### config.mk
export PLATFORM = asap7
export DESIGN_NAME = fifo_wr_arbiter_flat
export DESIGN_NICKNAME = d
export VERILOG_FILES = /design/src/rtl/fifo_wr_arbiter_if.sv /design/src/rtl/fifo_wr_arbiter.sv /design/src/flat_wrapper.sv
export SDC_FILE = /design/constraint.sdc
export NUM_CORES = 1
export LEC_CHECK = 0
export BUFFER_PORTS_ARGS = -buffer_cell BUFx2_ASAP7_75t_R
export CAP_MARGIN = 10
export CORE_ASPECT_RATIO = 0.9
export CORE_UTILIZATION = 40
export CORNER = WC
export CTS_CLUSTER_SIZE = 16
export DETAILED_ROUTE_END_ITERATION = 7
export GPL_TIMING_DRIVEN = 1
export MAX_ROUTING_LAYER = M5
export PLACE_DENSITY = 0.77
export SETUP_SLACK_MARGIN = 15.0
export SYNTH_ARGS = -nofsm -noshare
export SYNTH_HDL_FRONTEND = slang
export SYNTH_SLANG_ARGS = --single-unit
### constraint.sdc
# times in ps, capacitances in fF
create_clock -name clk -period 380 [get_ports clk]
set_clock_uncertainty 10 [all_clocks]
set_input_delay 57 -clock clk [delete_from_list [all_inputs] [get_ports clk]]
set_output_delay 57 -clock clk [all_outputs]
set_load 0.5 [all_outputs]
### src/rtl/fifo_wr_arbiter_if.sv
// Write-side bundle between the requesters, the arbiter and the FIFO write port.
//   req_valid/req_last/req_data : per-requester stream in (requester i at slice i)
//   req_ready                   : per-requester ready, at most one bit high
//   fifo_full                   : FIFO full flag (registered inside the FIFO)
//   fifo_w_en/fifo_data         : FIFO write port
//   grant_id/busy/burst_cnt     : arbiter status
// Modport master is the arbiter; slave is the surrounding logic (requesters + FIFO).
interface fifo_wr_arbiter_if #(
    parameter int unsigned NUM_REQ    = 4,
    parameter int unsigned DATA_WIDTH = 8,
    parameter int unsigned MAX_BURST  = 4,
    parameter int unsigned ID_WIDTH   = 2
);
    localparam int unsigned CntWidth = $clog2(MAX_BURST) + 1;

    logic [NUM_REQ-1:0]            req_valid;
    logic [NUM_REQ-1:0]            req_last;
    logic [NUM_REQ*DATA_WIDTH-1:0] req_data;
    logic [NUM_REQ-1:0]            req_ready;
    logic                          fifo_full;
    logic                          fifo_w_en;
    logic [DATA_WIDTH-1:0]         fifo_data;
    logic [ID_WIDTH-1:0]           grant_id;
    logic                          busy;
    logic [CntWidth-1:0]           burst_cnt;

    modport master (
        input  req_valid, req_last, req_data, fifo_full,
        output req_ready, fifo_w_en, fifo_data, grant_id, busy, burst_cnt
    );

    modport slave (
        output req_valid, req_last, req_data, fifo_full,
        input  req_ready, fifo_w_en, fifo_data, grant_id, busy, burst_cnt
    );
endinterface

### src/rtl/fifo_wr_arbiter.sv
// Round-robin arbiter sharing the async FIFO write port among NUM_REQ requesters.
// A granted requester owns the port for one burst, ending on req_last or after
// MAX_BURST words; one IDLE bubble separates bursts. Writes are gated by fifo_full.
// Ports:
//   clk : write-domain clock (FIFO wclk)
//   rst : asynchronous active-low reset
//   bus : fifo_wr_arbiter_if.master (requester streams, FIFO write port, status)
module fifo_wr_arbiter #(
    parameter int unsigned NUM_REQ    = 4,
    parameter int unsigned DATA_WIDTH = 8,
    parameter int unsigned MAX_BURST  = 4,
    parameter int unsigned ID_WIDTH   = 2
) (
    input logic               clk,
    input logic               rst,
    fifo_wr_arbiter_if.master bus
);
    localparam int unsigned CntWidth = $clog2(MAX_BURST) + 1;

    typedef enum logic [0:0] {StIdle, StBurst} state_e;

    state_e                        state_q, state_d;
    logic [ID_WIDTH-1:0]           grant_q, grant_d;
    logic [ID_WIDTH-1:0]           ptr_q, ptr_d;
    logic [CntWidth-1:0]           cnt_q, cnt_d;
    logic [ID_WIDTH-1:0]           sel;
    logic                          any_valid;
    logic [NUM_REQ-1:0]            valid_shift, last_shift;
    logic [NUM_REQ*DATA_WIDTH-1:0] data_shift;
    logic                          valid_g, last_g, cnt_wrap, xfer;

    // First valid requester after ptr, scanning ptr+1, ptr+2, ... modulo NUM_REQ.
    function automatic logic [ID_WIDTH-1:0] rr_pick(input logic [NUM_REQ-1:0] valid,
                                                    input logic [ID_WIDTH-1:0] ptr);
        logic [ID_WIDTH-1:0] pick;
        logic                hit;
        int unsigned         idx;
        logic [NUM_REQ-1:0]  v;
        pick = ptr;
        hit  = 1'b0;
        for (int unsigned k = 1; k <= NUM_REQ; k++) begin
            idx = (32'(ptr) + k) % NUM_REQ;
            v   = valid >> idx;
            if (!hit && v[0]) begin
                pick = ID_WIDTH'(idx);
                hit  = 1'b1;
            end
        end
        return pick;
    endfunction

    assign sel       = rr_pick(bus.req_valid, ptr_q);
    assign any_valid = |bus.req_valid;

    // Shift-based selection of the granted lane avoids wide variable indexing.
    assign valid_shift = bus.req_valid >> grant_q;
    assign last_shift  = bus.req_last >> grant_q;
    assign data_shift  = bus.req_data >> (32'(grant_q) * DATA_WIDTH);
    assign valid_g     = valid_shift[0];
    assign last_g      = last_shift[0];
    assign cnt_wrap    = (32'(cnt_q) + 32'd1) == MAX_BURST;

    always_comb begin
        state_d       = state_q;
        grant_d       = grant_q;
        ptr_d         = ptr_q;
        cnt_d         = cnt_q;
        xfer          = 1'b0;
        bus.req_ready = '0;
        unique case (state_q)
            StIdle: begin
                if (any_valid) begin
                    grant_d = sel;
                    ptr_d   = sel;
                    cnt_d   = '0;
                    state_d = StBurst;
                end
            end
            StBurst: begin
                // Grant is held through valid gaps and full stalls; no timeout.
                if (!bus.fifo_full) begin
                    bus.req_ready = NUM_REQ'(1) << grant_q;
                end
                xfer = valid_g & ~bus.fifo_full;
                if (xfer) begin
                    cnt_d = cnt_q + CntWidth'(1);
                    if (last_g || cnt_wrap) begin
                        state_d = StIdle;
                    end
                end
            end
            default: state_d = StIdle;
        endcase
    end

    always_ff @(posedge clk or negedge rst) begin
        if (!rst) begin
            state_q <= StIdle;
            grant_q <= '0;
            ptr_q   <= ID_WIDTH'(NUM_REQ - 1);
            cnt_q   <= '0;
        end else begin
            state_q <= state_d;
            grant_q <= grant_d;
            ptr_q   <= ptr_d;
            cnt_q   <= cnt_d;
        end
    end

    assign bus.fifo_w_en = xfer;
    assign bus.fifo_data = data_shift[DATA_WIDTH-1:0];
    assign bus.grant_id  = grant_q;
    assign bus.busy      = (state_q == StBurst);
    assign bus.burst_cnt = cnt_q;
endmodule
### src/flat_wrapper.sv
// flat-port wrapper written by rule: the top's interface ports become plain ports
module fifo_wr_arbiter_flat 
#(
    parameter int unsigned NUM_REQ    = 4,
    parameter int unsigned DATA_WIDTH = 8,
    parameter int unsigned MAX_BURST  = 4,
    parameter int unsigned ID_WIDTH   = 2
)
  (clk, rst, bus_req_valid, bus_req_last, bus_req_data, bus_fifo_full, bus_req_ready, bus_fifo_w_en, bus_fifo_data, bus_grant_id, bus_busy, bus_burst_cnt);
  fifo_wr_arbiter_if #(.NUM_REQ(NUM_REQ), .DATA_WIDTH(DATA_WIDTH), .MAX_BURST(MAX_BURST), .ID_WIDTH(ID_WIDTH)) bus_i ();
  input logic clk;
  input logic rst;
  input wire logic [$bits(bus_i.req_valid)-1:0] bus_req_valid;
  input wire logic [$bits(bus_i.req_last)-1:0] bus_req_last;
  input wire logic [$bits(bus_i.req_data)-1:0] bus_req_data;
  input wire logic [$bits(bus_i.fifo_full)-1:0] bus_fifo_full;
  output wire logic [$bits(bus_i.req_ready)-1:0] bus_req_ready;
  output wire logic [$bits(bus_i.fifo_w_en)-1:0] bus_fifo_w_en;
  output wire logic [$bits(bus_i.fifo_data)-1:0] bus_fifo_data;
  output wire logic [$bits(bus_i.grant_id)-1:0] bus_grant_id;
  output wire logic [$bits(bus_i.busy)-1:0] bus_busy;
  output wire logic [$bits(bus_i.burst_cnt)-1:0] bus_burst_cnt;
  assign bus_i.req_valid = bus_req_valid;
  assign bus_i.req_last = bus_req_last;
  assign bus_i.req_data = bus_req_data;
  assign bus_i.fifo_full = bus_fifo_full;
  assign bus_req_ready = bus_i.req_ready;
  assign bus_fifo_w_en = bus_i.fifo_w_en;
  assign bus_fifo_data = bus_i.fifo_data;
  assign bus_grant_id = bus_i.grant_id;
  assign bus_busy = bus_i.busy;
  assign bus_burst_cnt = bus_i.burst_cnt;
  fifo_wr_arbiter #(.NUM_REQ(NUM_REQ), .DATA_WIDTH(DATA_WIDTH), .MAX_BURST(MAX_BURST), .ID_WIDTH(ID_WIDTH)) u_core (.clk(clk), .rst(rst), .bus(bus_i));
endmodule
# After elaboration in Yosys (flattened, before gate mapping)
# Cells that the tools add are included.
totals:
  ff_bits: 8
  wordCells: 51
  out_inout_bits: 19
  input_bits: 43
classes:
  bitwise: 3
  shifts: 8
  n_eq_ne: 3
  mux: 17
  add_sub_neg: 6
  reduce_logical: 10
op_table:
  columns: ["cell", "count"]
  rows:
  - ["$eq A32 B3 Y1 const B", 1]
  - ["$shr A32 B5 Y8", 1]
  - ["$shr A4 B2 Y1", 6]
  - ["$mux W2", 4]
  - ["$mux W4", 2]
  - ["$mux W1", 7]
  - ["$mux W3", 2]
  - ["$pmux W3 S2", 1]
  - ["$add A2 B1 Y2 const B", 2]
  - ["$add A2 B2 Y2 const B", 2]
  - ["$add A3 B1 Y4 const B", 1]
  - ["$reduce_and A2 Y1", 2]
  - ["$reduce_or A4 Y1", 1]
  - ["$shl A1 B2 Y4 const A", 1]
  - ["$add A3 B1 Y3 const B", 1]
  - ["$logic_and A1 B1 Y1", 3]
  - ["$logic_not A1 Y1", 3]
  - ["$ne A2 B1 Y1 const B", 1]
  - ["$ne A2 B2 Y1 const B", 1]
  - ["$not A1 Y1", 2]
  - ["$pmux W1 S2", 1]
  - ["$and A1 B1 Y1", 1]
  - ["$logic_or A1 B1 Y1", 1]

# Longest topological paths before layout
# Gate-level depths: netlist (run 1).
logic_depth:
  ltp_word: 12
  ltp_mapped: 7
  mapped_depth_nobuf: 5

# Least setup slack after synthesis (run 1)
# No wires, ideal clock.
synth_timing:
  kind: "reg2out"
  startpoint: "register u_core.grant_q[1] (netlist: u_core.bus.grant_id[1])"
  endpoint: "output port bus_fifo_data[0]"
  required_time_ps: 313.0
  path_stages_with_launch: 6
  n_path_buf: 2
  arrival_time_ps: 307.6
  slack_ps: 5.4
  path_cell_list: "DFFASRHQNx1 INVx1 BUFx2 BUFx2 AO21x1 OA21x2"
synth_between:
  elab_chain_cells: 1
synth_rtl:
  columns: ["item", "line", "rtl"]
  rows:
  - ["start: declaration", "fifo_wr_arbiter.sv:23", "logic [ID_WIDTH-1:0] grant_q, grant_d;"]
  - ["start signal: assignment", "fifo_wr_arbiter.sv:104", "grant_q <= grant_d;"]
  - ["$shr A32 B5 Y8", "fifo_wr_arbiter.sv:58", "assign data_shift = bus.req_data >> (32'(grant_q) * DATA_WIDTH);"]
  - ["end: declaration", "flat_wrapper.sv:19", "output wire logic [$bits(bus_i.fifo_data)-1:0] bus_fifo_data;"]
# No other way between the ends.

# Worst setup path in the final report (run 1)
layout_timing:
  startpoint: "register u_core.grant_q[1] (netlist: u_core.bus.grant_id[1])"
  endpoint: "output port bus_fifo_data[5]"
# The elaborated chain is that of the path after synthesis.

==> impl_metrics.tcl, run 1 <==
set metrics [dict create \
    cp.required_ps 313 \
    grt_pass1_vias 1553 \
    path_buf_inv 2 \
    ys_async_sr_fraction_pct 100 \
    rr_worst_depth 7 \
    cts_sinks 8 \
    track_usage_pct 10.1 \
    finalWirelength_um 380 \
    io_pins 62 \
    setup_viol 15 \
    final_nets 266 \
    synth_cell_types 28 \
    grt-ovfl-total 0 \
    status "finished, violations left" \
    ys.flop_type "DFFASRHQNx1" \
    path_cells "BUFx6f -> AND2x4 -> AO21x1 -> OR2x2 -> OA21x2 -> BUFx3" \
    synth_cells 138 \
    worst-path-stages 6 \
    syn_to_final_growth_pct 53.6 \
    rows 21 \
    syn_avg_cell_area_um2 0.107 \
    clk_transition_reported_paths_ps 25 \
    clk_latency_ps 56 \
    register_area_um2 3.03 \
    yosys-top-cells-area "DFFASRHQNx1 (21%), AND2x2 (14%), AO21x1 (14%)" \
    grt_pass1_wl_um 642 \
    multi_input_area_um2 10.6 \
    cts_buffers 3 \
    first_pass_iters 2 \
    path_class "reg2out" \
    cpPeakStageDelay_ps 116 \
    routabilityCongestion 0.542 \
    synth_seq_cells 8 \
    root_buffer "BUFx2" \
    crit_slowest_cell "DFFASRHQNx1" \
    final.setup.worst_slack_ps -57.2 \
    finalMaxSlewViolations 0 \
    routedWlPerCell_um 1.44 \
    fillers 218 \
    final.period_utilization_pct 115 \
    start_kind "register" \
    cts_buffer_depth 2 \
    synthesis.area_um2 14.8 \
    switching_share_pct 36.4 \
    power.density_nw_per_um2 12500 \
    fin_crit_ps 437 \
    grt_start_max_net_pins 18 \
    fp.dieH_um 7.77 \
    synth_top_cell_by_area "DFFASRHQNx1" \
    cp_top_family "flip-flops" \
    antenna_left 0 \
    combinationalPowerShare_pct 79.5 \
    drive_above_1_share_pct 62.4 \
    drtIter0Drc 26 \
    io_buffers 61 \
    slew_headroom_pct 66.3 \
    htree_levels 1 \
    p_int_uw 180 \
    critPathArrivalTime_ps 370 \
    yosys_warnings 1 \
    hold_slack_ps 11.1 \
    synth_compound_area_share_pct 29.9 \
    final_core_util_pct 62.8 \
    power_switching_uw 103 \
    tritoncts "done" \
    netlist.area_leader.share_pct 20.5 \
    worstPathMaxFanout 8 \
    n_antenna_cell 0 \
    worstMarginPinSlew_ps 108 \
    seqPwrFrac_pct 16.0 \
    dieArea_um2 65.3 \
    core_area_um2 36.1 \
    min_path_type "in2async" \
    via_per_inst 5.75 \
    vias 1513 \
    place_hpwl_um 308 \
    violations "negative setup slack" \
    max_freq_mhz 2290 \
    finalHoldViolations 0 \
    vdd_drop_max_mv 3.58 \
    drcViolationCount 0 \
    leakagePower_nw 279 \
    endpoint_kind "output pin" \
    place_ws_ps -4.99 \
    die_width_um 8.41 \
    synth_commonest_cells "AND2x2 (23), AO21x1 (23), INVx1 (13), AND3x1 (12), OA21x2 (11)" \
    synth-xor-area-share_pct 1.08 \
    synth_comb_area_leader "simple AND/OR/NAND/NOR gates" \
    grt_setup_unrepaired "yes" \
    pwr-share-clk_pct 4.5 \
    yosys.area_share.simple_pct 37.6 \
    start_util_pct 40.9 \
    synth_fa_ha_area_share_pct 0 \
    drv_cap 0 \
    yosysSeqAreaShare_pct 20.5 \
]
state kept, by name (all words and copies together), names as in the netlist:
signal,count
u_core.bus.grant_id,2
u_core.bus.burst_cnt,3
u_core.ptr_q,2
u_core.bus.busy,1
worst paths after layout:
path | from | end | slack, ps
worst max register to register | u_core.bus.grant_id[1]$_DFFE_PN0P_ | u_core.bus.burst_cnt[1]$_DFFE_PN0P_ | -27
worst min-delay path | rst | u_core.bus.burst_cnt[2]$_DFFE_PN0P_ | 11
max in group asynchronous | rst | u_core.ptr_q[1]$_DFFE_PN1P_ | 304
worst min register to register | u_core.bus.burst_cnt[2]$_DFFE_PN0P_ | u_core.bus.burst_cnt[2]$_DFFE_PN0P_ | 111
min in group clk | bus_req_last[3] | u_core.bus.busy$_DFF_PN0_ | 56
worst max-delay path | u_core.bus.grant_id[1]$_DFFE_PN0P_ | bus_fifo_data[5] | -57
power by group through the flow:
stage          clock (mW)  combinational [mW]  sequential [mW]
3_5_place_dp            0               0.193           0.0452
2_1_floorplan           0               0.153           0.0415
5_1_grt            0.0139               0.237           0.0466
6_report           0.0128               0.225           0.0455
4_1_cts            0.0130               0.214           0.0456
3_3_place_gp            0               0.192           0.0450
cells in the final DEF, fill, tap and decap left out, types with 2 or more instances in the layout:
| master | instances |
|---|---|
| NAND2x1 | 2 |
| INVx2 | 2 |
| AO21x1 | 23 |
| OR2x2 | 9 |
| OR4x1 | 2 |
| NOR2x1 | 3 |
| INVx1 | 11 |
| AOI21x1 | 2 |
| AND2x4 | 9 |
| NOR2x2 | 2 |
| AO32x1 | 2 |
| OR3x1 | 6 |
| AND3x1 | 12 |
| BUFx2 | 67 |
| AND2x2 | 15 |
| DFFASRHQNx1 | 8 |
| OA21x2 | 11 |
| BUFx3 | 13 |
| TIEHIx1 | 8 |
| BUFx6f | 6 |
worst register-to-register path, delay by kind of cell (launching register included):
family	cells	stage delay, ps
AOI/OAI and AO/OA	3	126
buffers and inverters	2	81
DFF	1	116
and+or+nand+nor	2	49
stage by stage:
| stage | cells | power, mW | TNS, ps | cell area (um^2) |
|---|---|---|---|---|
| 3_3_place_gp | 248 | 0.237 | -0.782 | 20.6 |
| 6_report | 263 | 0.284 | -575 | 22.7 |
| 4_1_cts | 261 | 0.273 | -591 | 22.0 |
| 5_1_grt | 263 | 0.297 | -777 | 22.7 |
| 2_1_floorplan | 145 | 0.195 | 0 | 15.1 |
| 3_5_place_dp | 248 | 0.238 | -14.4 | 20.6 |
what timing repair did:
| action | CTS | global route |
|---|---|---|
| gates cloned | 1 | 0 |
| endpoints found under the hold margin | 8 | 0 |
| setup buffers | 8 | 3 |
| resized for setup | 19 | 16 |
| endpoints found under the setup margin | 15 | 17 |
| hold buffers | 1 | 0 |
| pin swaps | 5 | 9 |
final cells by class:
class                   count  share of cell area, %
tie cells                   8                   1.54
well taps                  42                   5.39
flip-flops and latches      8                   13.4
inverters                  13                   2.63
repair buffers             83                   29.4
clock buffers               3                  0.963
multi-input cells         106                   46.7
routing by layer:
layer	track usage [%]	routed length, um	part of all wire (%)
M2	15.9	133	35
M3	14.8	172	45
M4	2.34	31	8.2
M5	5.25	43	11
M6	-	0	0
M7	-	0	0
kinds of logic after synthesis:
group	Yosys count
AO/OA/AOI/OAI	44
XOR/XNOR	1
AND/OR/NAND/NOR	61
buffers and inverters	23
flip-flops	8
other	1
(Power assumes the default switching activity.)
==> run 2, diff against run 1 <==
PLACE_DENSITY = 0.74   (was 0.77)
clock period = 440 ps   (was 380 ps; I/O delays follow)
==> run 2 against run 1 <==
Net effect: the run still ends with negative setup slack unresolved; final area decreased by 5.5%; combinational power decreased by 22%; cell count decreased by 4.2%; first-iteration DRC count decreased by 19%; largest power group unchanged; routed wire length decreased by 4.2%; count of clock-buffer cells in the layout unchanged; core utilization decreased by 3.4 points; hold slack improved by 9.2 ps; sequential power decreased by 13%; power decreased by 20%; register-to-register slack improved by 55 ps.
==> impl_metrics.tcl, run 2 (synthesis results as in run 1) <==
set metrics [dict create \
    status "finished, violations left" \
    violations "negative setup slack" \
    grt_start_max_net_pins 18 \
    dieArea_um2 65.3 \
    grt-ovfl-total 0 \
    path_class "reg2out" \
    cts_buffers 3 \
    cpMostUsedCell "BUFx3" \
    dr_wl_m3_um 160 \
    fp.dieH_um 7.77 \
    max_freq_mhz 2240 \
    io_pins 62 \
    register_area_um2 3.03 \
    multi_input_area_um2 10.5 \
    tritoncts "done" \
    endpoint_kind "output pin" \
    design_area_um2 21.5 \
    final_nets 255 \
    mostFrequentLayoutCells "BUFx2 (61), AO21x1 (23), AND2x2 (17)" \
    layout_commonest_cell "BUFx2" \
    n_antenna_cell 0 \
    fin_tns_setup_ps -38.7 \
    cts_buffer_depth 2 \
    root_buffer "BUFx2" \
    drcViolationCount 0 \
    first_pass_iters 2 \
    rows 21 \
    clk_transition_reported_paths_ps 25 \
    power.density_nw_per_um2 10500 \
    worstMarginPinSlew_ps 114 \
    antenna_left 0 \
    start_util_pct 40.9 \
    setup_viol 8 \
    r2r_start "u_core.bus.grant_id[1]$_DFFE_PN0P_" \
    wl_m4_um 36 \
    finalMaxSlewViolations 0 \
    crit_slowest_cell "DFFASRHQNx1" \
    path_cells "BUFx3 -> AND2x2 -> AO21x1 -> OR2x2 -> OA21x2 -> BUFx3" \
    place_ws_ps 42.7 \
    place_hpwl_um 293 \
    syn_to_final_growth_pct 45.2 \
    finalHoldViolations 0 \
    vias 1451 \
    track_usage_pct 9.39 \
    die_width_um 8.41 \
    cp.required_ps 364 \
    leakagePower_nw 253 \
    grt_pass1_wl_um 600 \
    via_per_inst 5.76 \
    clk_latency_ps 55 \
    cts_sinks 8 \
    htree_levels 1 \
    drv_cap 0 \
    grt_setup_unrepaired "yes" \
    finalWirelength_um 364 \
    final_core_util_pct 59.4 \
    routedWlPerCell_um 1.44 \
    fin_cells 252 \
    drtIter0Drc 21 \
    largest_reg_flops 3 \
    drive_above_1_share_pct 60.0 \
    reg2reg_to "u_core.bus.burst_cnt[1]$_DFFE_PN0P_" \
    worstPathMaxFanout 6 \
    place_inst 244 \
    routabilityCongestion 0.548 \
    start_kind "register" \
    slew_headroom_pct 64.4 \
    core_area_um2 36.1 \
    final.setup.worst_slack_ps -7.21 \
    rr_worst_depth 7 \
    cpPeakStageDelay_ps 116 \
    fillers 222 \
    final.period_utilization_pct 102 \
    wl_m2_um 127 \
    grt_pass1_vias 1422 \
    io_buffers 61 \
    vdd_drop_max_mv 2.64 \
    place_area_um2 20.3 \
    min_path_type "in2async" \
    cp-startpoint "u_core.bus.grant_id[1]$_DFFE_PN0P_" \
    rrSetupSlack_ps 28 \
    fin_crit_ps 447 \
    critPathArrivalTime_ps 371 \
]
## run 2: changes by cell type in the layout (fill, tap and decap cells not counted), sizes merged
cell / change
BUF: -11
## run 2: where the power goes
group / leakage, nW / total, mW / switching (mW) / internal (mW)
combinational: 229 / 0.175 / 0.0690 / 0.106
sequential: 20.9 / 0.0394 / 0.00985 / 0.0295
clock: 2.83 / 0.0110 / 0.00559 / 0.00542
## run 2: area by class of cell
cell class | count | area share, %
inverter | 13 | 2.72
clock buffer | 3 | 1.02
tie | 8 | 1.63
timing repair buffer | 72 | 26.0
tap | 42 | 5.71
multi-input combinational | 106 | 48.8
sequential | 8 | 14.1
## run 2: worst max-delay path by stage
stage | end | cells after the start | slack, ps
final | bus_fifo_data[1] | 6 | -7
after global placement | bus_fifo_w_en | 5 | 45
after detailed placement | bus_fifo_w_en | 5 | 43
after CTS | bus_fifo_data[1] | 6 | -10
after global routing | bus_fifo_data[7] | 6 | -18
after floorplan | bus_fifo_data[0] | 5 | 56
## run 2: per-stage QoR
step	hold slack [ps]	power [mW]
after floorplan	13.2	0.168
after global placement	61.7	0.200
after detailed placement	61.0	0.200
after CTS	20.3	0.225
after global routing	19.6	0.236
final	20.2	0.226
## run 2: worst max-delay path: cells and delay by family (launching register included)
kind	cells	cell delay [ps]
buffers and inverters	2	77
AND/OR/NAND/NOR	2	66
flip-flops	1	116
AO/OA/AOI/OAI	2	57
## run 2: what timing repair did
item                                    4_1_cts  5_1_grt
setup buffers                                 2        0
gates cloned                                  2        0
hold buffers                                  1        0
endpoints found under the setup margin        9       10
hold endpoints to repair                      6        0
resized for setup                            18        4
pin swaps                                     9        1
## run 2: routing by layer
layer | part of all wire (%) | vias to the layer above | track usage, %
M1 | - | 603 | -
M2 | 35 | 700 | 15.0
M3 | 44 | 103 | 13.1
M4 | 9.9 | 45 | 2.73
M5 | 11 | 0 | 4.84
M6 | 0 | 0 | -
M7 | 0 | - | -
==> run 3, diff against run 2 <==
RECOVER_POWER = 50   (was unset)
SETUP_SLACK_MARGIN = unset   (was 15.0)
SLEW_MARGIN = 5   (was unset)
==> run 3 against run 2 <==
Net effect: the run still ends with negative setup slack unresolved; critical path depth fell by 1; highest routed layer unchanged; final area is 2.4% lower; sequential share of layout area grew 0.34 points; first-iteration DRC count down 33%; sequential power decreased by 1%; power decreased by 4.4%; routed wire length is 3.3% lower; largest power group unchanged.
==> impl_metrics.tcl, run 3 (synthesis results as in run 1) <==
set metrics [dict create \
    status "finished, violations left" \
    violations "negative setup slack" \
    path_buf_inv 2 \
    final_nets 255 \
    grt-ovfl-total 0 \
    rows 21 \
    setup_viol 9 \
    cts_sinks 8 \
    io_pins 62 \
    min_path_type "in2async" \
    fillers 229 \
    htree_levels 1 \
    path_cells "BUFx6f -> AND2x2 -> AO21x1 -> AO22x2 -> BUFx3" \
    leakagePower_nw 236 \
    slew_headroom_pct 64.4 \
    start_kind "register" \
    power.density_nw_per_um2 10300 \
    place_hpwl_um 293 \
    core_area_um2 36.1 \
    drive_above_1_share_pct 60.0 \
    rr_worst_depth 6 \
    mostFrequentLayoutCells "BUFx2 (72), AND2x2 (23), AO21x1 (23)" \
    drtIter0Drc 14 \
    endpoint_kind "output pin" \
    path_class "reg2out" \
    cp.required_ps 364 \
    clk_transition_reported_paths_ps 26 \
    cts_buffer_depth 2 \
    drcViolationCount 0 \
    final.setup.worst_slack_ps -7.81 \
    final_core_util_pct 58.0 \
    grt_pass1_vias 1381 \
    max_freq_mhz 2230 \
    worst-path-stages 5 \
    largest_reg_flops 3 \
    routedWlPerCell_um 1.40 \
    syn_to_final_growth_pct 41.7 \
    critPathArrivalTime_ps 372 \
    io_buffers 61 \
    die_width_um 8.41 \
    fin_crit_ps 448 \
    worstMarginPinSlew_ps 114 \
    cpPeakStageDelay_ps 111 \
    fp.dieH_um 7.77 \
    via_per_inst 5.69 \
    grt_start_max_net_pins 18 \
    drv_cap 0 \
    power.total_uw 216 \
    place_inst 244 \
    grt_pass1_wl_um 581 \
    place_ws_ps 42.7 \
    cp_top_family "flip-flops" \
    grt_setup_unrepaired "yes" \
    finalWirelength_um 352 \
    routabilityCongestion 0.548 \
    clk_latency_ps 56 \
    finalHoldViolations 0 \
    vdd_drop_max_mv 2.61 \
    worstPathMaxFanout 12 \
    first_pass_iters 3 \
    final.period_utilization_pct 102 \
    vias 1433 \
    start_util_pct 40.9 \
    antenna_left 0 \
    finalMaxSlewViolations 0 \
    fin_cells 252 \
    track_usage_pct 9.11 \
    dieArea_um2 65.3 \
    crit_slowest_cell "DFFASRHQNx1" \
    hold_slack_ps 19.1 \
    layout_commonest_cell "BUFx2" \
    tritoncts "done" \
    root_buffer "BUFx2" \
    cts_buffers 3 \
    n_antenna_cell 0 \
]
## run 3: cell count changes in the layout (fill, tap and decap cells not counted)
cell	delta
AND2x2	+6
AND2x4	-6
BUFx2	+11
BUFx3	-11
## run 3: cell type report
cell class | instances | area [um^2] | share of cell area [%]
Multi-Input combinational cell | 106 | 10.1 | 48.4
Timing Repair Buffer | 72 | 5.41 | 25.8
Sequential cell | 8 | 3.03 | 14.5
Tap cell | 42 | 1.22 | 5.85
Inverter | 13 | 0.583 | 2.78
Tie cell | 8 | 0.350 | 1.67
Clock buffer | 3 | 0.219 | 1.04
## run 3: power by group
part	internal (mW)	switching [mW]	leakage, nW
registers	0.0295	0.00948	20.9
clock network	0.00542	0.00576	2.83
logic	0.0986	0.0668	212
total	0.134	0.0820	236
## run 3: timing repair
action / CTS / global route
setup endpoints to repair: 9 / 9
endpoints found under the hold margin: 6 / 0
hold buffers: 1 / 0
cloned: 1 / 0
resized for setup: 5 / 0
setup buffers: 0 / 3
## run 3: worst paths after layout
check | startpoint | endpoint | slack (ps)
worst max register to register | u_core.bus.grant_id[1]$_DFFE_PN0P_ | u_core.bus.burst_cnt[1]$_DFFE_PN0P_ | 56
max in group asynchronous | rst | u_core.ptr_q[0]$_DFFE_PN1P_ | 356
worst min register to register | u_core.bus.burst_cnt[2]$_DFFE_PN0P_ | u_core.bus.burst_cnt[2]$_DFFE_PN0P_ | 106
worst min-delay path | rst | u_core.bus.burst_cnt[0]$_DFFE_PN0P_ | 19
min in group clk | bus_req_last[3] | u_core.bus.busy$_DFF_PN0_ | 65
worst max-delay path | u_core.bus.grant_id[1]$_DFFE_PN0P_ | bus_fifo_w_en | -8
## run 3: layer usage
| metal | vias to the layer above | wire length (um) | GRT usage, % | share of wire [%] |
|---|---|---|---|---|
| M3 | 101 | 148 | 11.9 | 42 |
| M7 | - | 0 | - | 0 |
| M4 | 45 | 34 | 2.21 | 9.7 |
| M2 | 684 | 128 | 15.5 | 36 |
| M1 | 603 | - | - | - |
| M6 | 0 | 0 | - | 0 |
| M5 | 0 | 41 | 5.12 | 12 |
## run 3: through the flow
step | instance area [um^2] | TNS, ps
2_1_floorplan | 15.1 | 0
3_3_place_gp | 20.3 | 0
3_5_place_dp | 20.3 | 0
4_1_cts | 20.7 | -42.2
5_1_grt | 21.0 | -118
6_report | 21.0 | -19.9
